### config.mk
export PLATFORM = asap7
export DESIGN_NAME = display_line_fetch_sched
export DESIGN_NICKNAME = d
export VERILOG_FILES = /design/src/rtl/display_sched_pkg.sv /design/src/rtl/display_sync_edge_det.sv /design/src/rtl/display_line_fetch_sched.sv
export SDC_FILE = /design/constraint.sdc
export NUM_CORES = 1
export LEC_CHECK = 0
export BUFFER_PORTS_ARGS = -buffer_cell BUFx2_ASAP7_75t_R
export CORE_ASPECT_RATIO = 1.4
export CORE_UTILIZATION = 50
export CORNER = TC
export CTS_CLUSTER_DIAMETER = 15
export CTS_CLUSTER_SIZE = 16
export DETAILED_ROUTE_END_ITERATION = 7
export GPL_TIMING_DRIVEN = 0
export PLACE_DENSITY = 0.76
export SETUP_SLACK_MARGIN = 20.0
export SLEW_MARGIN = 30
export SYNTH_ARGS = -nofsm -noshare
export SYNTH_HDL_FRONTEND = slang
export SYNTH_SLANG_ARGS = --single-unit
### constraint.sdc
# times in ps, capacitances in fF
create_clock -name in_pclk -period 292 [get_ports in_pclk]
set_input_delay 87.6 -clock in_pclk [delete_from_list [all_inputs] [get_ports in_pclk]]
set_output_delay 87.6 -clock in_pclk [all_outputs]
set_load 3 [all_outputs]
### src/rtl/display_sched_pkg.sv
// Shared types for the display line prefetch scheduler.
// State encoding and line-length derivation.
package display_sched_pkg;

  typedef enum logic [2:0] {
    S_IDLE,
    S_LOAD,
    S_ISSUE,
    S_WAIT_ACK,
    S_DRAIN
  } state_t;

  localparam int LEN_W = 12;
  localparam int CNT_W = 3;

  function automatic int line_words(
    input int h_active,
    input int pix_per_word
  );
    return h_active / pix_per_word;
  endfunction

endpackage

### src/rtl/display_sync_edge_det.sv
// Registers vsync/DE and emits frame-start,
// line-start and line-consume pulses.
module display_sync_edge_det (
  input  logic clk,
  input  logic rst_n,
  input  logic vs,
  input  logic de,
  output logic fs,
  output logic line_start,
  output logic line_consume
);

  logic vs_q;
  logic de_q;

  // vsync idles high, so reset to the inactive level
  always_ff @(posedge clk or negedge rst_n) begin
    if (!rst_n) begin
      vs_q <= 1'b1;
      de_q <= 1'b0;
    end else begin
      vs_q <= vs;
      de_q <= de;
    end
  end

  assign fs           = vs_q & ~vs;
  assign line_start   = de & ~de_q;
  assign line_consume = de_q & ~de;

endmodule

### src/rtl/display_line_fetch_sched.sv
// Frame-buffer line prefetch scheduler: one DMA
// request per active line, credit-limited.
module display_line_fetch_sched #(
  parameter int H_ACTIVE       = 640,
  parameter int V_ACTIVE       = 480,
  parameter int PIX_PER_WORD   = 2,
  parameter int AW             = 32,
  parameter int LINE_STRIDE    = 1280,
  parameter int PREFETCH_LINES = 2
) (
  input  logic          in_pclk,
  input  logic          in_rstn,
  input  logic          in_enable,
  input  logic          in_vs,
  input  logic          in_de,
  input  logic [AW-1:0] in_fb_base,
  output logic          out_req_valid,
  output logic [AW-1:0] out_req_addr,
  output logic [11:0]   out_req_len,
  input  logic          in_req_ready,
  input  logic          in_line_done,
  output logic [11:0]   out_line_idx,
  output logic          out_busy,
  output logic          out_underrun,
  input  logic          in_underrun_clr
);

  import display_sched_pkg::*;

  localparam int LINE_WORDS =
    line_words(H_ACTIVE, PIX_PER_WORD);
  localparam int IW = $clog2(V_ACTIVE + 1);

  state_t state;
  state_t state_nx;

  logic [AW-1:0]    addr;
  logic [IW-1:0]    issued;
  logic [CNT_W-1:0] occ;
  logic [CNT_W-1:0] occ_nx;
  logic [CNT_W-1:0] rdy;
  logic [CNT_W-1:0] rdy_nx;
  logic [11:0]      line_idx;
  logic             underrun;
  logic             fs_pend;

  logic fs;
  logic line_start;
  logic line_consume;
  logic accept;
  logic load;

  display_sync_edge_det u_edge (
    .clk          (in_pclk),
    .rst_n        (in_rstn),
    .vs           (in_vs),
    .de           (in_de),
    .fs           (fs),
    .line_start   (line_start),
    .line_consume (line_consume)
  );

  assign accept = (state == S_WAIT_ACK) && in_req_ready;
  assign load   = (state == S_LOAD);

  always_comb begin
    state_nx = state;
    unique case (state)
      S_IDLE: begin
        if (fs && in_enable) state_nx = S_LOAD;
      end
      S_LOAD: state_nx = S_ISSUE;
      S_ISSUE: begin
        if (fs)
          state_nx = S_LOAD;
        else if (issued == IW'(V_ACTIVE))
          state_nx = S_DRAIN;
        else if (occ < CNT_W'(PREFETCH_LINES))
          state_nx = S_WAIT_ACK;
      end
      // a pending request is never withdrawn
      S_WAIT_ACK: begin
        if (in_req_ready)
          state_nx = (fs || fs_pend) ? S_LOAD : S_ISSUE;
      end
      S_DRAIN: begin
        if (fs) state_nx = in_enable ? S_LOAD : S_IDLE;
      end
      default: state_nx = S_IDLE;
    endcase
  end

  always_comb begin
    occ_nx = occ;
    if (accept)
      occ_nx = occ_nx + CNT_W'(1);
    if (line_consume && occ != '0)
      occ_nx = occ_nx - CNT_W'(1);
  end

  // done and consume together leave rdy unchanged
  always_comb begin
    rdy_nx = rdy;
    if (in_line_done && !line_consume) begin
      if (rdy < occ) rdy_nx = rdy + CNT_W'(1);
    end else if (line_consume && !in_line_done) begin
      if (rdy != '0) rdy_nx = rdy - CNT_W'(1);
    end
  end

  always_ff @(posedge in_pclk or negedge in_rstn) begin
    if (!in_rstn) begin
      state <= S_IDLE;
    end else begin
      state <= state_nx;
    end
  end

  always_ff @(posedge in_pclk or negedge in_rstn) begin
    if (!in_rstn) begin
      fs_pend <= 1'b0;
    end else if (state == S_WAIT_ACK) begin
      fs_pend <= accept ? 1'b0 : (fs_pend | fs);
    end else begin
      fs_pend <= 1'b0;
    end
  end

  always_ff @(posedge in_pclk or negedge in_rstn) begin
    if (!in_rstn) begin
      addr     <= '0;
      issued   <= '0;
      line_idx <= '0;
    end else if (load) begin
      addr     <= in_fb_base;
      issued   <= '0;
      line_idx <= '0;
    end else if (accept) begin
      addr     <= addr + AW'(LINE_STRIDE);
      issued   <= issued + IW'(1);
      line_idx <= line_idx + 12'd1;
    end
  end

  always_ff @(posedge in_pclk or negedge in_rstn) begin
    if (!in_rstn) begin
      occ <= '0;
      rdy <= '0;
    end else if (load) begin
      occ <= '0;
      rdy <= '0;
    end else begin
      occ <= occ_nx;
      rdy <= rdy_nx;
    end
  end

  always_ff @(posedge in_pclk or negedge in_rstn) begin
    if (!in_rstn) begin
      underrun <= 1'b0;
    end else if (line_start && rdy == '0
                 && state != S_IDLE) begin
      underrun <= 1'b1;
    end else if (in_underrun_clr) begin
      underrun <= 1'b0;
    end
  end

  assign out_req_valid = (state == S_WAIT_ACK);
  assign out_req_addr  = addr;
  assign out_req_len   = 12'(LINE_WORDS);
  assign out_line_idx  = line_idx;
  assign out_busy      = (state != S_IDLE);
  assign out_underrun  = underrun;

endmodule
==> impl_metrics.json, run 1 <==
{
  "drv_slew": 0,
  "drt-m2-wl_um": 451,
  "synth_area_leaders": "DFFASRHQNx1 (43%), AO21x1 (5.9%), OR3x1 (5.0%)",
  "cts_tree": "built",
  "grt_usage_pct": 10.03,
  "cts_max_level": 3,
  "start_util_pct": 51.58,
  "first_global_vias": 4559,
  "vias_per_cell": 6.526,
  "die_h_um": 14.76,
  "hold_viol_final": 0,
  "setup_ws_ps": -17.83,
  "synth_top_cell_area_share_pct": 43.05,
  "seqPwrFrac_pct": 25.8,
  "maxUsedRoutingLayer": "M5",
  "synth_comb_area_leader": "simple AND/OR/NAND/NOR gates",
  "die_x_um": 11.11,
  "core-area_um2": 112.7,
  "dr_wl_m3_um": 714,
  "yosysTopAreaCell": "DFFASRHQNx1",
  "critPathMaxFanout": 3,
  "synth_area_um2": 58.12,
  "switching_share_pct": 40.28,
  "grt_pass1_wl_mm": 2.114,
  "via_count": 5058,
  "failed_checks": "negative setup slack",
  "outcome": "finished, violations left",
  "setup_tns_ps": -38.60,
  "path_class": "register to output port",
  "power_leakage_nw": 68.30,
  "wl_m4_um": 181,
  "insertion_delay_ps": 63,
  "synth_seq_cells": 66,
  "synthDistinctLibCells": 36,
  "final_cell_mix": "BUFx2 (92), BUFx3 (72), TIEHIx1 (68), DFFASRHQNx1 (66), INVx1 (53)",
  "gr-total-overflow": 0,
  "synth.avg_cell_area_um2": 0.1327,
  "period_share_pct": 106.1,
  "drt_wl_total_mm": 1.397,
  "ant_nets": 0,
  "arrival_ps": 222,
  "syn_inst": 438,
  "port_buffers": 86,
  "critPathLaunchType": "register",
  "syn2layout_area_growth_pct": 40.17,
  "antenna_cells": 0,
  "power.net_switching_w": 0.0006325,
  "startpoint": "state[2]",
  "clkPwrFrac_pct": 13.2,
  "min_period_ps": 309.8,
  "drc_errors": 0,
  "ys_warn_count": 1,
  "layout_commonest_cell": "BUFx2",
  "first_iter_violations": 203,
  "ys_seq_area_share_pct": 43.05,
  "fmax_mhz": 3228,
  "cts-root-buf": "BUFx4",
  "holdWs_ps": 19.19,
  "pwr-share-comb_pct": 61.0,
  "p_int_w": 0.0009375,
  "num_rows": 46,
  "numCtsBuffers": 9,
  "grt_start_max_net_pins": 67,
  "num-nets-final": 718,
  "synth-simple-area-share_pct": 26.62,
  "worstMarginPinSlew_ps": 62.32,
  "r2r_start": "state[0]",
  "finish.utilization_pct": 72.30,
  "drt_pass1_iterations": 4,
  "path_clk_slew_ps": 23,
  "routedWlPerCell_um": 1.803,
  "vdd_drop_max_v": 0.006198,
  "cts_buffer_depth": 2,
  "globalplace.congestion": 0.5561,
  "clock_skew_ps": 3.916,
  "relSlewSlack_pct": 80.52,
  "end_kind": "output port",
  "worstPathRequired_ps": 204,
  "max_cap_violations": 0,
  "setup_viol": 5,
  "cts.sinks": 66,
  "drive_gt1_share_pct": 42.75,
  "rsz0062_at_grt": "yes",
  "synth_xor_area_share_pct": 2.835,
  "pin_count": 99,
  "synth-compound-area-share_pct": 17.69,
  "ctsHoldBuffers": 0,
  "synthAdderAreaFrac_pct": 0,
  "die_area_um2": 163.9,
  "p_per_area_nw_per_um2": 19270,
  "hold_class": "input port to asynchronous set/reset pin",
  "dpl.hpwl_um": 944.1
}
[worst max-delay path, cell delays in order, from the launching register on]
cell and delay [ps]:
DFFASRHQNx1 61, BUFx6f 21, INVx4 6, OR3x1 30, INVx1 17, BUFx3 24
[final timing paths]
path                       depth (start not counted)  slack (ps)                to
max                                                5         -18     out_req_valid
min                                                1          19   out_line_idx[2]
max reg2reg                                        6          -6         issued[6]
min in group in_pclk                               1          26       u_edge.vs_q
max in group asynchronous                          3         179  out_req_addr[20]
min reg2reg                                        2          70   out_req_addr[7]
[state kept, by name, summed over array words and instances (netlist names)]
register      flops
out_underrun      1
u_edge.de_q       1
out_line_idx     12
occ               3
state             3
issued            9
out_req_addr     32
fs_pend           1
rdy               3
u_edge.vs_q       1
[per-stage QoR]
stage / worst slack, ps / total power, W / instances / cell area, µm²
after floorplan: 12.43 / 0.0009671 / 514 / 61.63
after global placement: -29.13 / 0.001124 / 692 / 70.58
after detailed placement: -30.36 / 0.001133 / 692 / 70.60
after CTS: -16.94 / 0.001444 / 741 / 77.01
after global routing: -26.54 / 0.001620 / 775 / 81.46
final: -17.83 / 0.001570 / 775 / 81.46
[layer usage]
metal	up-vias	track usage, %
M7	-	0
M3	378	21.00
M6	0	0
M1	1889	-
M2	2731	20.86
M5	0	3.434
M4	60	3.506
[synthesized netlist by cell type]
cell type	instances
OAI21x1	16
NAND3x1	1
AO22x1	1
AO31x2	1
INVx1	65
AND4x1	12
BUFx2	32
AOI22x1	1
AO32x1	9
AND3x1	19
AO221x1	8
XNOR2x2	5
AO21x1	39
OR5x1	4
DFFASRHQNx1	66
AO222x2	1
TIEHIx1	1
TIELOx1	1
OR2x2	13
AND5x1	2
OR3x1	33
NAND2x1	16
OA211x2	8
INVx2	1
XNOR2x1	3
OA21x2	6
AND2x2	32
BUFx3	1
AOI21x1	2
BUFx6f	2
NOR2x1	11
XOR2x2	2
NOR3x1	5
AOI211x1	1
OAI22x1	1
OR4x1	17
[power by group through the flow]
stage	clock network, W	logic, W	registers (W)
2_1_floorplan	0	0.000552	0.000415
3_3_place_gp	0	0.000698	0.000426
3_5_place_dp	0	0.000705	0.000428
4_1_cts	0.000208	0.000826	0.000409
5_1_grt	0.000219	0.000992	0.000410
6_report	0.000208	0.000958	0.000405
[cell families (layout without fill, tap and decap cells)]
kind of cell	Yosys count	count (layout)
AND/OR/NAND/NOR	165	165
buffers and inverters	101	270
AO/OA/AOI/OAI	94	94
flip-flops	66	66
XOR/XNOR	10	10
other	2	78
[cell type report]
class,count,area [µm²]
tie cells,78,3.412
plain buffers,35,3.514
well taps,92,2.683
inverters,66,3.251
flip-flops and latches,66,25.02
clock inverters,3,0.2333
repair buffers,153,13.78
multi-input cells,269,27.92
fillers,588,31.22
clock buffers,13,1.648
[repair_timing]
item,4_1_cts,5_1_grt
cloned,0,1
gates resized for setup,37,35
pin swaps,28,18
hold endpoints to repair,0,0
setup buffers,33,31
setup endpoints to repair,65,81
Power figures use the tool's default switching activity.
==> run 2, diff against run 1 <==
- ABC_CLOCK_PERIOD_IN_PS: not set -> 292
- CTS_CLUSTER_SIZE: 16 -> 14
- SETUP_SLACK_MARGIN: 20.0 -> not set
==> run 2 against run 1 <==
Against the previous run: the flow still finishes with violations (negative setup slack); clock skew rose by 0.28 ps; setup slack improved by 5.5 ps; critical path depth did not move; total power fell by 10%; wire length fell by 6.4%; largest cell class unchanged.
==> impl_metrics.json, run 2 (synthesis gave the netlist of run 1 again) <==
{
  "vdd_drop_max_v": 0.005686,
  "hold_viol_final": 0,
  "dr_wl_m3_um": 656,
  "min_period_ps": 304.3,
  "numCtsBuffers": 9,
  "globalplace.congestion": 0.5684,
  "rr_worst_depth": 6,
  "antenna_cells": 0,
  "arrival_ps": 217,
  "grt_pass1_wl_mm": 2.041,
  "place_area_um2": 70.41,
  "rrSetupSlack_ps": -6,
  "p_per_area_nw_per_um2": 18680,
  "first_global_vias": 4472,
  "worstPathRequired_ps": 204,
  "crit_path_end": "out_req_valid",
  "die_area_um2": 163.9,
  "cts_buffer_depth": 2,
  "power.total_w": 0.001407,
  "outcome": "finished, violations left",
  "path_clk_slew_ps": 20,
  "relSlewSlack_pct": 29.95,
  "finish.utilization_pct": 66.86,
  "vias_per_cell": 6.483,
  "r2r-end": "issued[6]",
  "routedWlPerCell_um": 1.783,
  "wl_m4_um": 156,
  "clock_skew_ps": 4.197,
  "failed_checks": "negative setup slack",
  "grt_usage_pct": 9.673,
  "path_class": "register to output port",
  "grt_start_max_net_pins": 67,
  "gr-total-overflow": 0,
  "r2r_start": "state[0]",
  "drt_pass1_iterations": 3,
  "insertion_delay_ps": 62,
  "layout_commonest_cell": "BUFx2",
  "period_share_pct": 104.2,
  "dpl.hpwl_um": 942.7,
  "die_x_um": 11.11,
  "critPathMaxFanout": 3,
  "worstMarginPinSlew_ps": 224.1,
  "fin_area_um2": 75.33,
  "holdWs_ps": 27.98,
  "hold_class": "input port to register",
  "end_kind": "output port",
  "pin_count": 99,
  "startpoint": "state[2]",
  "setup_ws_ps": -12.30,
  "critPathLaunchType": "register",
  "cts_max_level": 3,
  "pre_cts_ws_ps": -34.80,
  "cts_tree": "built",
  "start_util_pct": 51.58,
  "cts-root-buf": "BUFx4",
  "drc_errors": 0,
  "drv_slew": 0,
  "max_cap_violations": 0,
  "fmax_mhz": 3286,
  "syn2layout_area_growth_pct": 29.63,
  "cts.sinks": 66,
  "port_buffers": 86,
  "largest_register_ffs": 32,
  "num-nets-final": 677,
  "num_rows": 46,
  "ant_nets": 0,
  "drt_wl_total_mm": 1.307,
  "setup_viol": 5,
  "first_iter_violations": 124,
  "via_count": 4752,
  "drive_gt1_share_pct": 36.82,
  "fillers": 640,
  "die_h_um": 14.76,
  "final_cell_mix": "BUFx2 (106), TIEHIx1 (68), DFFASRHQNx1 (66), INVx1 (63), AO21x1 (39)",
  "power_leakage_nw": 57.15,
  "core-area_um2": 112.7,
  "drt-m2-wl_um": 439,
  "rsz0062_at_grt": "yes"
}
[run 2: cell types whose count changed in the layout (fill, tap and decap cells not counted), sizes merged]
cell / before / now
BUF: 201 / 161
INV: 69 / 67
[run 2: worst max-delay path: stages, from the launching register on]
cell and delay, ps:
DFFASRHQNx1 60, BUFx6f 21, INVx5 6, OR3x1 32
INVx2 15, BUFx6f 19
[run 2: metrics by stage]
| stage | instances | TNS [ps] |
|---|---|---|
| after floorplan | 514 | 0 |
| after global placement | 692 | -286.7 |
| after detailed placement | 692 | -345.8 |
| after CTS | 727 | -26.87 |
| after global routing | 733 | -79.55 |
| final | 733 | -32.54 |
[run 2: report_power, final]
group          switching (W)  total [W]  internal, W
clock              0.0000935   0.000202     0.000108
combinational       0.000420   0.000795     0.000374
sequential         0.0000707   0.000410     0.000340
total               0.000585    0.00141     0.000822
[run 2: area by class of cell]
class	count	area (µm²)	share of cell area [%]
flip-flops and latches	66	25.02	33.21
plain buffers	33	2.960	3.929
repair buffers	114	8.952	11.88
clock buffers	14	1.720	2.284
clock inverters	1	0.07290	0.09677
multi-input cells	269	27.54	36.56
tie cells	78	3.412	4.529
inverters	66	2.974	3.948
well taps	92	2.683	3.561
[run 2: how the worst min path moves through the flow]
stage	startpoint	endpoint	depth (start not counted)
after CTS	in_vs	u_edge.vs_q	1
after detailed placement	out_req_addr[4]	out_req_addr[4]	2
final	in_vs	u_edge.vs_q	1
after floorplan	in_rstn	u_edge.vs_q	0
after global routing	in_vs	u_edge.vs_q	1
after global placement	out_req_addr[5]	out_req_addr[5]	2
[run 2: repair_timing]
item	CTS	global route
endpoints found under the setup margin	19	33
hold endpoints to repair	0	0
pin swaps	4	11
setup buffers	21	7
hold buffers	0	0
gates resized for setup	13	17
[run 2: routing by layer]
metal,vias up,part of all wire (%),track usage [%]
M1,1806,-,-
M2,2553,34,20.01
M3,344,50,20.05
M4,49,12,3.580
M5,0,4.1,3.511
M6,0,0,0
M7,-,0,0
==> run 3, diff against run 2 <==
--- a/config.mk
+++ b/config.mk
@@ -12,3 +12,3 @@
 export CORNER = TC
-export CTS_CLUSTER_DIAMETER = 15
+export CTS_CLUSTER_DIAMETER = 10
 export CTS_CLUSTER_SIZE = 14
--- a/constraint.sdc
+++ b/constraint.sdc
@@ -4,2 +4,2 @@
 set_output_delay 87.6 -clock in_pclk [all_outputs]
-set_load 3 [all_outputs]
+set_load 0.5 [all_outputs]
==> run 3 against run 2 <==
Against the previous run: the run still ends with negative setup slack unresolved; via count is 0.25% higher; largest cell class unchanged; die area stayed put; clock skew hardly changed; critical path type unchanged; wire length is 0.15% higher.
==> impl_metrics.json, run 3 (synthesis gave the netlist of run 1 again) <==
{
  "critPathLaunchType": "register",
  "vias_per_cell": 6.535,
  "fillers": 643,
  "cts.sinks": 66,
  "rrSetupSlack_ps": -10,
  "drive_gt1_share_pct": 36.26,
  "setup_viol": 7,
  "setup_tns_ps": -47.69,
  "die_h_um": 14.76,
  "port_buffers": 86,
  "die_area_um2": 163.9,
  "hold_class": "input port to register",
  "critPathMaxFanout": 3,
  "max_stage_delay_ps": 61,
  "rsz0062_at_grt": "yes",
  "antenna_cells": 0,
  "grt_pass1_wl_mm": 2.038,
  "clock_skew_ps": 4.223,
  "ctsHoldBuffers": 0,
  "hold_viol_final": 0,
  "startpoint": "state[2]",
  "path_buf_inv": 4,
  "rr_worst_depth": 8,
  "drt_wl_total_mm": 1.309,
  "r2r-end": "issued[6]",
  "pre_cts_ws_ps": -34.80,
  "core-area_um2": 112.7,
  "grt_usage_pct": 9.665,
  "failed_checks": "negative setup slack",
  "syn2layout_area_growth_pct": 28.65,
  "setup_ws_ps": -11.11,
  "crit_chain": "BUFx6f > INVx5 > OR3x1 > INVx2 > BUFx3",
  "grt_start_max_net_pins": 67,
  "cp.depth": 5,
  "dpl.hpwl_um": 942.7,
  "via_count": 4764,
  "cts_tree": "built",
  "max_cap_violations": 0,
  "worstMarginPinSlew_ps": 222.2,
  "pin_count": 99,
  "globalplace.congestion": 0.5684,
  "path_clk_slew_ps": 20,
  "power_leakage_nw": 55.81,
  "relSlewSlack_pct": 30.58,
  "crit_slowest_cell": "DFFASRHQNx1",
  "final_cell_mix": "BUFx2 (108), TIEHIx1 (68), DFFASRHQNx1 (66), INVx1 (64), AO21x1 (39)",
  "gr-total-overflow": 0,
  "routedWlPerCell_um": 1.796,
  "drc_errors": 0,
  "num-nets-final": 673,
  "layout_commonest_cell": "BUFx2",
  "numCtsBuffers": 9,
  "fmax_mhz": 3299,
  "largest_register_ffs": 32,
  "ant_nets": 0,
  "die_x_um": 11.11,
  "num_rows": 46,
  "path_delay_family": "flip-flops",
  "cts_max_level": 3,
  "drv_slew": 0,
  "insertion_delay_ps": 63,
  "period_share_pct": 103.8,
  "r2r_start": "state[2]",
  "dpl.cell_count": 692,
  "path_class": "register to output port",
  "first_global_vias": 4425,
  "end_kind": "output port",
  "cts-root-buf": "BUFx4",
  "cts_buffer_depth": 2,
  "stdcell_count": 729,
  "vdd_drop_max_v": 0.005383,
  "arrival_ps": 216,
  "crit_path_end": "out_req_valid",
  "holdWs_ps": 27.85,
  "worstPathRequired_ps": 204,
  "first_iter_violations": 99,
  "outcome": "finished, violations left",
  "p_per_area_nw_per_um2": 17740,
  "start_util_pct": 51.58,
  "min_period_ps": 303.1,
  "drt_pass1_iterations": 4
}
## run 3: worst min path at each step
stage / end / slack [ps] / depth (start not counted) / startpoint
after floorplan: u_edge.vs_q / 61 / 0 / in_rstn
after CTS: u_edge.vs_q / 26 / 1 / in_vs
final: u_edge.vs_q / 28 / 1 / in_vs
after detailed placement: out_req_addr[4] / 70 / 2 / out_req_addr[4]
after global placement: out_req_addr[5] / 70 / 2 / out_req_addr[5]
after global routing: u_edge.vs_q / 24 / 1 / in_vs
## run 3: where the power goes
part	leakage, nW	switching (W)	internal (W)
sequential	10.5	0.0000709	0.000340
clock	2.24	0.0000936	0.000108
combinational	43.0	0.000349	0.000365
## run 3: what timing repair did
action | in CTS | in global routing
pin swaps | 3 | 10
endpoints found under the setup margin | 18 | 20
setup buffers | 15 | 9
resized for setup | 6 | 16
## run 3: layout make-up
class / count / area (µm²) / share of cell area (%)
inverters: 66 / 2.960 / 3.959
flip-flops and latches: 66 / 25.02 / 33.46
clock inverters: 1 / 0.07290 / 0.09750
well taps: 92 / 2.683 / 3.588
tie cells: 78 / 3.412 / 4.563
multi-input cells: 269 / 27.54 / 36.84
repair buffers: 110 / 8.413 / 11.25
plain buffers: 33 / 2.945 / 3.939
clock buffers: 14 / 1.720 / 2.301
## run 3: metal layers
metal / GRT usage [%] / routed length [µm] / vias up
M5: 3.485 / 52 / 0
M7: 0 / 0 / -
M6: 0 / 0 / 0
M3: 20.10 / 658 / 349
M2: 19.97 / 438 / 2570
M1: - / - / 1798
M4: 3.531 / 159 / 47
## run 3: metrics by stage
stage / util (%) / total power (W) / area [µm²]
final: 66.36 / 0.001326 / 74.77
after global routing: 66.36 / 0.001377 / 74.77
after CTS: 65.32 / 0.001298 / 73.60
after detailed placement: 62.49 / 0.001058 / 70.41
after global placement: 62.47 / 0.001049 / 70.39
after floorplan: - / 0.0008929 / 61.44
